`config.mk`:
```
export PLATFORM = asap7
export DESIGN_NAME = wb_port_arbiter
export DESIGN_NICKNAME = d
export VERILOG_FILES = /design/src/rtl/wb_port_arbiter.sv
export SDC_FILE = /design/constraint.sdc
export NUM_CORES = 1
export LEC_CHECK = 0
export ABC_AREA = 1
export BUFFER_PORTS_ARGS = -buffer_cell BUFx4_ASAP7_75t_R
export CORE_ASPECT_RATIO = 0.7
export CORE_UTILIZATION = 47
export CORNER = WC
export DETAILED_ROUTE_END_ITERATION = 7
export PLACE_DENSITY = 0.79
export REMOVE_ABC_BUFFERS = 1
export SLEW_MARGIN = 15
export SYNTH_ARGS = -nofsm -noshare
export SYNTH_HDL_FRONTEND = slang
export SYNTH_SLANG_ARGS = --single-unit
export TNS_END_PERCENT = 5
```
`constraint.sdc`:
```
# times in ps, capacitances in fF
create_clock -name clk_i -period 290 [get_ports clk_i]
set_input_delay 58 -clock clk_i [delete_from_list [all_inputs] [get_ports clk_i]]
set_output_delay 58 -clock clk_i [all_outputs]
set_load 0.5 [all_outputs]
```
`src/rtl/wb_port_arbiter.sv`:
```
`default_nettype none
// ============================================================================
// Module      : wb_port_arbiter
// Description : Write-back port arbiter between the in-order pipe result and a
//               one-entry buffered long-latency-unit result, with starvation
//               guard. Optional statistics counters enabled by WB_ARB_STATS_EN.
// Revision    : 1.0 - initial release
// ============================================================================
module wb_port_arbiter #(
    parameter int DBITS        = 32,
    parameter int REGNOBITS    = 5,
    parameter int STARVE_LIMIT = 4
) (
    input  logic                 clk_i,
    input  logic                 rst_ni,
    input  logic                 pipe_valid_i,
    input  logic [REGNOBITS-1:0] pipe_regno_i,
    input  logic [DBITS-1:0]     pipe_data_i,
    output logic                 pipe_stall_o,
    input  logic                 llu_valid_i,
    input  logic [REGNOBITS-1:0] llu_regno_i,
    input  logic [DBITS-1:0]     llu_data_i,
    output logic                 llu_ready_o,
    output logic                 wr_reg_o,
    output logic [REGNOBITS-1:0] wregno_o,
    output logic [DBITS-1:0]     regval_o,
    output logic [31:0]          stat_pipe_wr_o,
    output logic [31:0]          stat_llu_wr_o,
    output logic [31:0]          stat_stall_o
);

    typedef enum logic [0:0] {
        NORMAL    = 1'b0,
        FORCE_LLU = 1'b1
    } state_t;

    localparam logic [3:0] C_STARVE_LIM = 4'(STARVE_LIMIT);

    state_t                 state_q, state_d;
    logic                   buf_full_q, buf_full_d;
    logic [REGNOBITS-1:0]   buf_regno_q, buf_regno_d;
    logic [DBITS-1:0]       buf_data_q, buf_data_d;
    logic [3:0]             starve_cnt_q, starve_cnt_d;
    logic                   wr_reg_q, wr_reg_d;
    logic [REGNOBITS-1:0]   wregno_q, wregno_d;
    logic [DBITS-1:0]       regval_q, regval_d;
    logic                   grant_pipe, grant_buf, pipe_stall;

    always_comb begin
        state_d      = state_q;
        grant_pipe   = 1'b0;
        grant_buf    = 1'b0;
        pipe_stall   = 1'b0;
        buf_full_d   = buf_full_q;
        buf_regno_d  = buf_regno_q;
        buf_data_d   = buf_data_q;
        starve_cnt_d = starve_cnt_q;
        wr_reg_d     = 1'b0;
        wregno_d     = wregno_q;
        regval_d     = regval_q;

        case (state_q)
            NORMAL: begin
                if (pipe_valid_i) begin
                    grant_pipe = 1'b1;
                end else if (buf_full_q) begin
                    grant_buf = 1'b1;
                end
            end
            FORCE_LLU: begin
                grant_buf  = buf_full_q;
                pipe_stall = pipe_valid_i;
            end
            default: ;
        endcase

        if (grant_buf) begin
            starve_cnt_d = 4'd0;
        end else if (buf_full_q) begin
            starve_cnt_d = starve_cnt_q + 4'd1;
        end else begin
            starve_cnt_d = 4'd0;
        end

        if (state_q == FORCE_LLU) begin
            state_d = NORMAL;
        end else if (starve_cnt_d == C_STARVE_LIM) begin
            state_d = FORCE_LLU;
        end

        // Loading requires an empty buffer and draining a full one, so the two never coincide.
        if (grant_buf) begin
            buf_full_d = 1'b0;
        end else if (llu_valid_i && !buf_full_q) begin
            buf_full_d  = 1'b1;
            buf_regno_d = llu_regno_i;
            buf_data_d  = llu_data_i;
        end

        if (grant_pipe) begin
            wr_reg_d = (pipe_regno_i != '0);
            wregno_d = pipe_regno_i;
            regval_d = pipe_data_i;
        end else if (grant_buf) begin
            wr_reg_d = (buf_regno_q != '0);
            wregno_d = buf_regno_q;
            regval_d = buf_data_q;
        end
    end

    always_ff @(posedge clk_i or negedge rst_ni) begin
        if (!rst_ni) begin
            state_q      <= NORMAL;
            buf_full_q   <= 1'b0;
            buf_regno_q  <= '0;
            buf_data_q   <= '0;
            starve_cnt_q <= 4'd0;
            wr_reg_q     <= 1'b0;
            wregno_q     <= '0;
            regval_q     <= '0;
        end else begin
            state_q      <= state_d;
            buf_full_q   <= buf_full_d;
            buf_regno_q  <= buf_regno_d;
            buf_data_q   <= buf_data_d;
            starve_cnt_q <= starve_cnt_d;
            wr_reg_q     <= wr_reg_d;
            wregno_q     <= wregno_d;
            regval_q     <= regval_d;
        end
    end

    assign pipe_stall_o = pipe_stall;
    assign llu_ready_o  = !buf_full_q;
    assign wr_reg_o     = wr_reg_q;
    assign wregno_o     = wregno_q;
    assign regval_o     = regval_q;

`ifdef WB_ARB_STATS_EN
    logic [31:0] stat_pipe_wr_q, stat_llu_wr_q, stat_stall_q;

    always_ff @(posedge clk_i or negedge rst_ni) begin
        if (!rst_ni) begin
            stat_pipe_wr_q <= 32'd0;
            stat_llu_wr_q  <= 32'd0;
            stat_stall_q   <= 32'd0;
        end else begin
            if (grant_pipe && (pipe_regno_i != '0)) stat_pipe_wr_q <= stat_pipe_wr_q + 32'd1;
            if (grant_buf && (buf_regno_q != '0))   stat_llu_wr_q  <= stat_llu_wr_q + 32'd1;
            if (pipe_stall)                          stat_stall_q   <= stat_stall_q + 32'd1;
        end
    end

    assign stat_pipe_wr_o = stat_pipe_wr_q;
    assign stat_llu_wr_o  = stat_llu_wr_q;
    assign stat_stall_o   = stat_stall_q;
`else
    assign stat_pipe_wr_o = 32'd0;
    assign stat_llu_wr_o  = 32'd0;
    assign stat_stall_o   = 32'd0;
`endif

endmodule
`default_nettype wire

```
# [Word-level counts from Yosys, hierarchy flattened]
# Cells that the tools add are included.
[totals] ff_bits=81 input_bits=78 word_cells=37
[classes] add_sub_neg=1 n_eq_ne=1 mux=18 n_bitwise=2 n_reduce_logical=7
[op_table] operator="2-to-1 mux 32 bit" count=2
[op_table] operator="2-to-1 mux 1 bit" count=11
[op_table] operator="2-to-1 mux 5 bit" count=2
[op_table] operator="nonzero test 5 bit" count=2
[op_table] operator="2-to-1 mux 4 bit" count=2
[op_table] operator="adder 4 x 1 -> 4 bit, second input constant" count=1
[op_table] operator="== test 4 x 3 -> 1 bit, second input constant" count=1
[op_table] operator="nonzero test 2 bit" count=2
[op_table] operator="NOT 1 bit" count=2
[op_table] operator="one-hot mux 1 bit (2 select lines)" count=1
[op_table] operator="AND reduction 2 bit" count=1
[op_table] operator="logical AND 1 bit" count=1
[op_table] operator="logical NOT 1 bit" count=1

# [Longest topological paths before layout]
# Gate-level depths: netlist of the first run.
[depth] depth_word=7 ltp_mapped=7

# [Least setup slack after synthesis of the first run]
# No wires, ideal clock.
[synth_timing] path_kind="flip-flop to flip-flop" start="reg state_q" end="reg regval_q[14], in the netlist regval_o[14]" t_arrival_ps=296.1 required_time_ps=251.6 path_slack_ps=-44.5 stages_incl_launch_ff=7 period_less_slack_ps=334.5 cell_sequence="DFFASRHQNx1 NAND2x2 AND2x4 BUFx12f BUFx12f NAND2x2 NAND3x2"
[synth_between] elab_chain_cells=3 elab_cells_between_ends=5 cone_classes="mux (3); bitwise (1); reduce/logical (1)"
[synth_rtl] element="start, declared" line="39" rtl="state_t state_q, state_d;"
[synth_rtl] element="start signal, assigned" line="122" rtl="state_q <= state_d;"
[synth_rtl] element="NOT 1 bit"
[synth_rtl] element="one-hot mux 1 bit (2 select lines)" line="62" rtl="case (state_q)"
[synth_rtl] element="nonzero test 2 bit (no source line)"
[synth_rtl] element="end signal, assigned" line="129" rtl="regval_q <= regval_d;"
[synth_rtl] element="end, declared" line="46" rtl="logic [DBITS-1:0] regval_q, regval_d;"
# Several ways; a longest one is shown, not always the timed one.
# A chain may end at the register's enable or synchronous reset.

# [Worst setup path after layout of the first run]
[layout_timing] start="reg state_q" end="out pipe_stall_o"
[layout_between] elab_chain_cells=1
[layout_rtl] element="2-to-1 mux 1 bit" line="62"
[layout_rtl] element="end, declared" line="19" rtl="output logic pipe_stall_o,"
# Every way passes these cells.

==> results of run 1 <==
-- synth_stat cells --
| cell type | count | share of area [%] |
|---|---|---|
| XOR2x2 | 1 | 0.21 |
| OAI21x1 | 2 | 0.30 |
| NOR3x1 | 1 | 0.21 |
| NOR2x1 | 8 | 0.91 |
| AOI21x1 | 4 | 0.61 |
| NAND3x1 | 7 | 1.5 |
| AND2x2 | 3 | 0.34 |
| INVx2 | 2 | 0.15 |
| TIEHIx1 | 1 | 0.057 |
| DFFASRHQNx1 | 81 | 40 |
| AND2x4 | 1 | 0.19 |
| INVx1 | 81 | 4.6 |
| BUFx3 | 5 | 0.57 |
| NAND3x2 | 32 | 12 |
| BUFx2 | 105 | 10 |
| NAND2x1 | 80 | 9.1 |
| NAND2x2 | 41 | 7.8 |
| BUFx12f | 6 | 2.0 |
| AO21x1 | 37 | 4.2 |
| BUFx6f | 5 | 0.95 |
| AND3x1 | 37 | 4.2 |
| TIELOx1 | 1 | 0.057 |
-- logic make-up (layout without fill, tap and decap cells) --
| family | after synthesis | count (layout) | share of synthesized area (%) |
|---|---|---|---|
| AOI/OAI and AO/OA | 43 | 43 | 5.120 |
| DFF | 81 | 81 | 39.94 |
| other | 2 | 177 | 0.1138 |
| xor gates and xnor gates | 1 | 1 | 0.2086 |
| buffers and inverters | 204 | 261 | 18.28 |
| and+or+nand+nor | 210 | 210 | 36.34 |
-- path summary, 6_finish.rpt --
| kind | startpoint | cells past startpoint | slack [ps] | end |
|---|---|---|---|---|
| worst max-delay path | state_q | 4 | -60 | pipe_stall_o |
| worst min-delay path | pipe_data_i[31] | 3 | 7 | regval_o[31] |
| worst max register to register | state_q | 7 | -51 | regval_o[21] |
| worst min register to register | buf_data_q[3] | 2 | 103 | buf_data_q[3] |
| max in group asynchronous | rst_ni | 3 | 199 | regval_o[31] |
| min in group asynchronous | rst_ni | 3 | 25 | starve_cnt_q[2] |
-- cell type report --
class	count	area [sq um]	share of cell area, %
timing repair buffer	162	19.17	19.44
multi-input combinational	254	32.47	32.92
sequential	81	30.71	31.13
clock buffer	16	2.027	2.055
tie	177	7.742	7.849
tap	78	2.274	2.306
inverter	83	4.243	4.302
-- state kept, by name, summed over array words and instances (netlist names) --
name,count
regval_o,32
buf_data_q,32
starve_cnt_q,4
wregno_o,5
wr_reg_o,1
buf_regno_q,5
state_q,1
buf_full_q,1
-- cells in the final DEF, fill, tap and decap left out, types with 4 or more instances in the layout --
cell	synthesis	routed
DFFASRHQNx1	81	81
BUFx6f	5	49
AO21x1	37	37
NOR2x1	8	7
INVx1	81	43
BUFx4	0	86
NAND3x1	7	7
BUFx10	0	4
BUFx3	5	10
BUFx2	105	18
INVx2	2	38
AOI21x1	4	4
NAND2x1	80	75
NAND3x2	32	32
BUFx12f	6	6
NAND2x2	41	46
AND3x1	37	37
TIELOx1	1	96
TIEHIx1	1	81
-- worst max-delay path: cells and delay by family (launching register included) --
family / cells / cell delay [ps]
simple gates: 1 / 27
buf+inv: 3 / 73
flops: 1 / 98
-- power breakdown --
group	switching [mW]	total, mW	internal (mW)
combinational	0.156	0.308	0.151
clock	0.0858	0.187	0.101
sequential	0.0193	0.289	0.269
-- metal layers --
layer | track usage, % | routed length [um]
M2 | 20.34 | 569
M3 | 16.65 | 742
M4 | 3.996 | 191
M5 | 3.438 | 101
M6 | 0 | 0
M7 | 0 | 0
-- metrics by stage --
step	cell area (sq um)	std cells
after floorplan	74.14	595
final	98.63	851
after global routing	98.63	851
after CTS	97.67	847
after global placement	91.52	819
after detailed placement	91.52	819
-- what timing repair did --
action	4_1_cts	5_1_grt
setup endpoints to repair	120	121
setup buffers	6	4
cloned	3	0
resized for setup	139	15
hold buffers	3	0
pin swaps	18	9
endpoints found under the hold margin	24	0
==> impl_metrics.env, run 1 <==
export IMPL_status="complete, but fails checks"
export IMPL_violations="negative setup slack"
export IMPL_critPathKind="flop to primary output"
export IMPL_syn_to_final_growth_pct=28.30
export IMPL_ys_seq_area_share_pct=39.94
export IMPL_fillers=762
export IMPL_die_area_sq_um=219.5
export IMPL_cts_sinks=81
export IMPL_cts_buffer_depth=2
export IMPL_core_area_sq_um=160.4
export IMPL_worstMarginPinSlew_ps=160.8
export IMPL_drc=0
export IMPL_syn_inst=541
export IMPL_cap_violations=0
export IMPL_cts_root_buf="BUFx4"
export IMPL_pwr_density_cell_nw_per_um2=7936
export IMPL_finalPower_mw=0.7828
export IMPL_peakVddDrop_mv=3.412
export IMPL_wl_per_cell_um=1.885
export IMPL_cts_clk_slew_worst_paths_ps=37
export IMPL_crit_fanout=2
export IMPL_yosys_register_bits=81
export IMPL_cts_inserted_buffers=9
export IMPL_min_period_over_period_pct=120.6
export IMPL_post_route_util_pct=61.51
export IMPL_rsz0062_at_grt="yes"
export IMPL_grt_pass1_vias=4969
export IMPL_fin_tns_setup_ps=-2789
export IMPL_die_w_um=17.29
export IMPL_routed_wl_um=1604
export IMPL_cts_tree="done"
export IMPL_gr_usage_all_layers_pct=8.962
export IMPL_endpoint_kind="primary output"
export IMPL_slew_headroom_pct=49.75
export IMPL_first_iter_violations=91
export IMPL_ioPinCount=214
export IMPL_yosys_warnings=1
export IMPL_cpMaxStageDelayCell="DFFASRHQNx1"
export IMPL_dp_hpwl_um=1251
export IMPL_start_util_pct=47.94
export IMPL_max_stage_delay_ps=98
export IMPL_dp_slack_ps=-37.62
export IMPL_hold_viol_final=0
export IMPL_synth_cell_type_count=22
export IMPL_cp_arrival_ps=292
export IMPL_grt_pass1_wl_um=2485
export IMPL_holdWs_ps=7.420
export IMPL_clock_latency_ps=94
export IMPL_firstDrtPassIters=3
export IMPL_crit_chain="BUFx3 -> INVx3 -> AND2x4 -> BUFx6f"
export IMPL_n_antenna_cell=0
export IMPL_port_buffers=117
export IMPL_vias=4920
export IMPL_via_per_inst=5.781
export IMPL_drive_above_1_share_pct=39.07
export IMPL_netlist_area_sq_um=76.88
export IMPL_grt_max_degree=24
export IMPL_cts_htree_levels=3
export IMPL_leakage_nw=938.5
export IMPL_setup_viol_count_final=120
export IMPL_cp_required_ps=232
export IMPL_worstSetupStartpointType="flop"
export IMPL_slew_viol_final=0
export IMPL_gp_congestion=0.5677
export IMPL_dieHeight_um=12.70
export IMPL_fmax_mhz=2859
export IMPL_ant_nets=0
export IMPL_hold_path_class="input port to flop"
export IMPL_setup_slack_ps=-59.83
export IMPL_period_needed_ps=349.8
export IMPL_fin_nets=846
export IMPL_clock_skew_ps=6.636
export IMPL_postSynthAreaPerCell_sq_um=0.1421
export IMPL_fp_row_count=39
export IMPL_globalRouteOverflowTotal=0
Power figures use the tool's default switching activity.
==> inputs of run 2 (changes only) <==
--- a/config.mk
+++ b/config.mk
@@ -7,11 +7,11 @@
 export LEC_CHECK = 0
 export ABC_AREA = 1
 export BUFFER_PORTS_ARGS = -buffer_cell BUFx4_ASAP7_75t_R
-export CORE_ASPECT_RATIO = 0.7
+export CORE_ASPECT_RATIO = 0.6
 export CORE_UTILIZATION = 47
 export CORNER = WC
 export DETAILED_ROUTE_END_ITERATION = 7
-export PLACE_DENSITY = 0.79
+export PLACE_DENSITY = 0.81
 export REMOVE_ABC_BUFFERS = 1
 export SLEW_MARGIN = 15
 export SYNTH_ARGS = -nofsm -noshare
==> run 2 against run 1 <==
- the run still ends with negative setup slack unresolved
- design area shrank 0.21%
- critical endpoint unchanged
- sequential share of layout area grew 0.065 points
- sequential power is essentially flat
- worst setup slack lost 21 ps
- global-route usage shrank 0.50 points
- worst hold slack lost 1.2 ps
- flip-flop and latch count is the same
- total power shrank 4.5%
- wire length shrank 5.7%
- register-to-register slack lost 21 ps
- largest power group unchanged
==> impl_metrics.env, run 2 (synthesis results as in run 1) <==
export IMPL_path_buf_inv=4
export IMPL_ioPinCount=214
export IMPL_peakVddDrop_mv=3.390
export IMPL_final_cell_mix="TIELOx1 (96), BUFx4 (86), DFFASRHQNx1 (81), TIEHIx1 (81), NAND2x1 (75)"
export IMPL_grt_pass1_wl_um=2359
export IMPL_endpoint_kind="primary output"
export IMPL_start_util_pct=48.02
export IMPL_worstSetupStartpointType="flop"
export IMPL_vias=4922
export IMPL_gp_congestion=0.5563
export IMPL_rsz0062_at_grt="yes"
export IMPL_cp_arrival_ps=313
export IMPL_cp_required_ps=232
export IMPL_leakage_nw=944.8
export IMPL_cts_clk_slew_worst_paths_ps=40
export IMPL_cpMaxStageDelayCell="DFFASRHQNx1"
export IMPL_syn_to_final_growth_pct=28.03
export IMPL_slew_viol_final=0
export IMPL_globalRouteOverflowTotal=0
export IMPL_violations="negative setup slack"
export IMPL_routed_wl_um=1512
export IMPL_cp_common_cell="BUFx6f"
export IMPL_wl_m3_um=610
export IMPL_min_period_over_period_pct=127.9
export IMPL_cpLargestDelayFamily="flip-flops"
export IMPL_cts_tree="done"
export IMPL_cts_buffer_depth=2
export IMPL_hold_path_class="input port to flop"
export IMPL_ant_nets=0
export IMPL_port_buffers=117
export IMPL_worstMarginPinSlew_ps=109.7
export IMPL_layout_commonest_cell="TIELOx1"
export IMPL_cts_sinks=81
export IMPL_gr_usage_all_layers_pct=8.459
export IMPL_cts_root_buf="BUFx4"
export IMPL_via_per_inst=5.797
export IMPL_drive_above_1_share_pct=39.25
export IMPL_pwr_density_cell_nw_per_um2=7593
export IMPL_status="complete, but fails checks"
export IMPL_period_needed_ps=371.0
export IMPL_critPathKind="flop to primary output"
export IMPL_dieHeight_um=11.91
export IMPL_dp_hpwl_um=1175
export IMPL_die_w_um=18.51
export IMPL_cts_htree_levels=3
export IMPL_clock_skew_ps=6.564
export IMPL_crit_chain="BUFx3 -> BUFx6f -> INVx4 -> AND2x4 -> BUFx6f"
export IMPL_cts_inserted_buffers=9
export IMPL_crit_fanout=2
export IMPL_fp_row_count=36
export IMPL_max_stage_delay_ps=98
export IMPL_core_area_sq_um=160.1
export IMPL_drc=0
export IMPL_grt_pass1_vias=4737
export IMPL_first_iter_violations=106
export IMPL_die_area_sq_um=220.4
export IMPL_setup_viol_count_final=108
export IMPL_setup_slack_ps=-80.98
export IMPL_wl_m2_um=569
export IMPL_grt_max_degree=27
export IMPL_hold_viol_final=0
export IMPL_clock_latency_ps=94
export IMPL_fmax_mhz=2696
export IMPL_finalPower_mw=0.7474
export IMPL_fin_area_sq_um=98.43
export IMPL_wl_per_cell_um=1.781
export IMPL_place_area_sq_um=91.31
export IMPL_dr_wl_m4_um=207
export IMPL_cap_violations=0
export IMPL_fin_nets=850
export IMPL_slew_headroom_pct=65.72
export IMPL_firstDrtPassIters=4
export IMPL_n_antenna_cell=0
## run 2: changes by cell type in the layout (fill, tap and decap cells not counted), moves of 3 or more
cell	before	now
BUFx3	10	7
INVx4	0	4
BUFx6f	49	57
BUFx12f	6	3
## run 2: power breakdown
| group | internal [mW] | leakage, nW | switching, mW | total (mW) |
|---|---|---|---|---|
| sequential | 0.269 | 187 | 0.0188 | 0.288 |
| clock | 0.0632 | 25.3 | 0.0895 | 0.153 |
| combinational | 0.151 | 732 | 0.155 | 0.307 |
## run 2: final timing paths
check / start / to / slack (ps) / depth (start not counted)
worst max-delay path: state_q / pipe_stall_o / -81 / 5
worst min-delay path: pipe_data_i[21] / regval_o[21] / 6 / 3
worst max register to register: state_q / regval_o[6] / -71 / 6
worst min register to register: buf_data_q[26] / buf_data_q[26] / 102 / 2
max in group asynchronous: rst_ni / regval_o[4] / 161 / 4
min in group asynchronous: rst_ni / buf_data_q[26] / 19 / 3
## run 2: stage by stage
stage / setup WS [ps] / TNS, ps / std cells / utilization, % / hold slack, ps
final: -80.98 / -3294 / 849 / 61.48 / 6.243
after global routing: -98.30 / -4692 / 849 / 61.48 / 0.6280
after CTS: -88.27 / -3141 / 838 / 60.51 / 1.319
after detailed placement: -64.94 / -2523 / 813 / 57.04 / 86.87
after global placement: -62.18 / -2304 / 813 / 57.04 / 86.29
after floorplan: -521.7 / -30991 / 595 / - / 29.75
## run 2: worst register-to-register path: cells and delay by family (launching register included)
| kind | cells | stage delay (ps) |
|---|---|---|
| DFF | 1 | 98 |
| and+or+nand+nor | 2 | 60 |
| buffers and inverters | 3 | 133 |
| AOI/OAI and AO/OA | 1 | 40 |
## run 2: layout make-up
type / instances / area (sq um)
Multi-Input combinational cell: 254 / 32.41
Tie cell: 177 / 7.742
Timing Repair Buffer: 166 / 19.65
Inverter: 83 / 4.243
Clock buffer: 12 / 1.239
Clock inverter: 4 / 0.3353
Sequential cell: 81 / 30.71
Fill cell: 792 / 61.66
Tap cell: 72 / 2.100
## run 2: timing repair
| action | in CTS | in global routing |
|---|---|---|
| setup buffers | 5 | 8 |
| hold endpoints to repair | 26 | 2 |
| gates resized for setup | 143 | 18 |
| pin swaps | 26 | 21 |
| cloned | 1 | 2 |
| setup endpoints to repair | 120 | 121 |
| hold buffers | 3 | 2 |
## run 2: metal layers
| layer | global-route usage [%] | share of wire, % |
|---|---|---|
| M3 | 13.65 | 40 |
| M5 | 3.770 | 8.2 |
| M6 | 0 | 0 |
| M2 | 20.59 | 38 |
| M7 | 0 | 0 |
| M4 | 4.190 | 14 |
==> inputs of run 3 (changes only) <==
--- a/config.mk
+++ b/config.mk
@@ -5,10 +5,9 @@
 export SDC_FILE = /design/constraint.sdc
 export NUM_CORES = 1
 export LEC_CHECK = 0
-export ABC_AREA = 1
 export BUFFER_PORTS_ARGS = -buffer_cell BUFx4_ASAP7_75t_R
 export CORE_ASPECT_RATIO = 0.6
-export CORE_UTILIZATION = 47
+export CORE_UTILIZATION = 45
 export CORNER = WC
 export DETAILED_ROUTE_END_ITERATION = 7
 export PLACE_DENSITY = 0.81
==> run 3 against run 2 <==
- the flow still finishes with violations (negative setup slack)
- die area fell by 12%
- register-to-register slack improved by 30 ps
- synthesized cell count fell by 9.6%
- via count rose by 0.95%
- fmax rose by 6.5%
- clock power rose by 19%
- synthesized area fell by 18%
- wire length rose by 1.8%
- combinational power fell by 16%
==> impl_metrics.env, run 3 <==
export IMPL_routed_wl_um=1539
export IMPL_cts_tree="done"
export IMPL_slew_headroom_pct=59.44
export IMPL_ioPinCount=214
export IMPL_gr_usage_all_layers_pct=9.317
export IMPL_yosys_area_top_type="DFFASRHQNx1"
export IMPL_port_buffers=117
export IMPL_holdWs_ps=3.410
export IMPL_firstDrtPassIters=3
export IMPL_fin_tns_setup_ps=-2909
export IMPL_r2r_start="state_q"
export IMPL_grt_max_degree=33
export IMPL_rsz0062_at_grt="yes"
export IMPL_setup_viol_count_final=120
export IMPL_synth_top_cell_area_share_pct=48.55
export IMPL_dieHeight_um=11.18
export IMPL_synth_common_cells="BUFx2 (113), DFFASRHQNx1 (81), INVx1 (76), AO21x1 (74), NAND2x1 (41)"
export IMPL_netlist_area_sq_um=63.25
export IMPL_peakVddDrop_mv=3.075
export IMPL_leakage_nw=812.9
export IMPL_cts_sinks=81
export IMPL_fmax_mhz=2870
export IMPL_slew_viol_final=0
export IMPL_cp_required_ps=232
export IMPL_critPathKind="flop to primary output"
export IMPL_violations="negative setup slack"
export IMPL_drc=0
export IMPL_core_area_sq_um=135.7
export IMPL_fp_row_count=33
export IMPL_period_needed_ps=348.5
export IMPL_clock_skew_ps=5.923
export IMPL_grt_pass1_vias=4656
export IMPL_cp_arrival_ps=290
export IMPL_syn_inst=489
export IMPL_via_per_inst=6.165
export IMPL_fin_nets=813
export IMPL_dp_hpwl_um=1175
export IMPL_worstHoldStart="pipe_data_i[27]"
export IMPL_worstSetupStartpointType="flop"
export IMPL_status="complete, but fails checks"
export IMPL_drive_above_1_share_pct=33.92
export IMPL_cts_root_buf="BUFx4"
export IMPL_cp_startpoint="buf_full_q"
export IMPL_setup_slack_ps=-58.45
export IMPL_hold_path_class="input port to flop"
export IMPL_synth_cell_type_count=22
export IMPL_cts_clk_slew_worst_paths_ps=38
export IMPL_wl_m3_um=676
export IMPL_grt_pass1_wl_um=2317
export IMPL_cts_htree_levels=3
export IMPL_endpoint_kind="primary output"
export IMPL_worstMarginPinSlew_ps=129.8
export IMPL_clock_latency_ps=92
export IMPL_n_antenna_cell=0
export IMPL_crit_fanout=3
export IMPL_cap_violations=0
export IMPL_vias=4969
export IMPL_gp_congestion=0.5538
export IMPL_min_period_over_period_pct=120.2
export IMPL_final_cell_mix="TIELOx1 (96), BUFx4 (87), DFFASRHQNx1 (81), TIEHIx1 (81), INVx1 (75)"
export IMPL_finalPower_mw=0.7342
export IMPL_layout_commonest_cell="TIELOx1"
export IMPL_dp_cells=753
export IMPL_stdcell_count=806
export IMPL_async_reset_ff_share_pct=100.0
export IMPL_cts_buffer_depth=2
export IMPL_synth_area_leaders="DFFASRHQNx1 (49%), BUFx2 (13%), AO21x1 (10%), OA211x2 (6.8%), NAND2x1 (5.7%)"
export IMPL_syn_to_final_growth_pct=34.97
export IMPL_first_iter_violations=153
export IMPL_wl_m2_um=500
export IMPL_fillers=700
export IMPL_ys_seq_area_share_pct=48.55
export IMPL_globalRouteOverflowTotal=0
export IMPL_ant_nets=0
export IMPL_hold_viol_final=0
export IMPL_start_util_pct=46.62
export IMPL_yosysMostFrequentCell="BUFx2"
export IMPL_dr_wl_m4_um=242
export IMPL_pwr_density_cell_nw_per_um2=8601
export IMPL_wl_per_cell_um=1.909
export IMPL_yosys_register_bits=81
export IMPL_dp_slack_ps=-23.58
export IMPL_cts_inserted_buffers=9
export IMPL_die_w_um=17.31
export IMPL_yosys_warnings=1
export IMPL_postSynthAreaPerCell_sq_um=0.1293
export IMPL_die_area_sq_um=193.5
export IMPL_ys_flop_type="DFFASRHQNx1"
-- run 3: changes by cell type after synthesis, sizes merged, moves of 6 or more --
cell   previous run  this run
INV              83        76
OA211             0        37
AO21             37        74
NAND2           121        41
NOR2              8         2
NAND3            39         0
-- run 3: stage by stage --
step	instance area [sq um]	util, %
5_1_grt	85.37	62.92
3_5_place_dp	78.72	58.02
6_report	85.37	62.92
4_1_cts	82.48	60.79
3_3_place_gp	78.72	58.02
2_1_floorplan	61.15	-
-- run 3: worst max-delay path, cell delays in order (launching register included) --
cell and delay, ps:
DFFASRHQNx1 105, BUFx6f 42, BUFx12f 27, BUFx6f 23
-- run 3: final cells by class --
| cell class | count | area [sq um] | area share (%) |
|---|---|---|---|
| clock buffer | 14 | 1.808 | 2.118 |
| clock inverter | 2 | 0.1750 | 0.2050 |
| inverter | 76 | 3.339 | 3.911 |
| tie | 177 | 7.742 | 9.069 |
| tap | 66 | 1.925 | 2.254 |
| timing repair buffer | 185 | 20.12 | 23.57 |
| multi-input combinational | 205 | 19.55 | 22.90 |
| sequential | 81 | 30.71 | 35.97 |
-- run 3: timing repair --
| action | CTS | global route |
|---|---|---|
| hold buffers | 1 | 26 |
| endpoints found under the setup margin | 113 | 121 |
| cloned | 0 | 3 |
| pin swaps | 35 | 3 |
| setup buffers | 5 | 2 |
| gates resized for setup | 58 | 11 |
| endpoints found under the hold margin | 28 | 26 |
-- run 3: kinds of logic (layout without fill, tap and decap cells) --
logic type      count (synthesis)  count (layout)  synth area share [%]
xor+xnor                        2               2                0.5071
flops                          81              81                 48.55
other cells                     2             177                0.1383
simple gates                   88              88                 12.29
buf+inv                       201             277                 20.68
compound gates                115             115                 17.84
-- run 3: worst paths after layout --
check,to,depth (start not counted),slack [ps]
setup / recovery,llu_ready_o,3,-58
hold / removal,regval_o[27],2,3
setup reg to reg,regval_o[13],5,-41
hold reg to reg,buf_data_q[5],2,100
max in group asynchronous,buf_data_q[30],3,182
min in group asynchronous,buf_data_q[4],2,8
-- run 3: power by group --
part | total (mW) | switching, mW | internal (mW)
clock network | 0.182 | 0.0876 | 0.0941
registers | 0.294 | 0.0238 | 0.270
logic | 0.258 | 0.111 | 0.147
-- run 3: metal layers --
metal	up-vias	share of wire (%)	global-route usage, %
M5	0	7.8	4.192
M7	-	0	0
M1	1780	-	-
M3	506	44	16.82
M6	0	0	0
M4	136	16	4.362
M2	2547	32	20.77
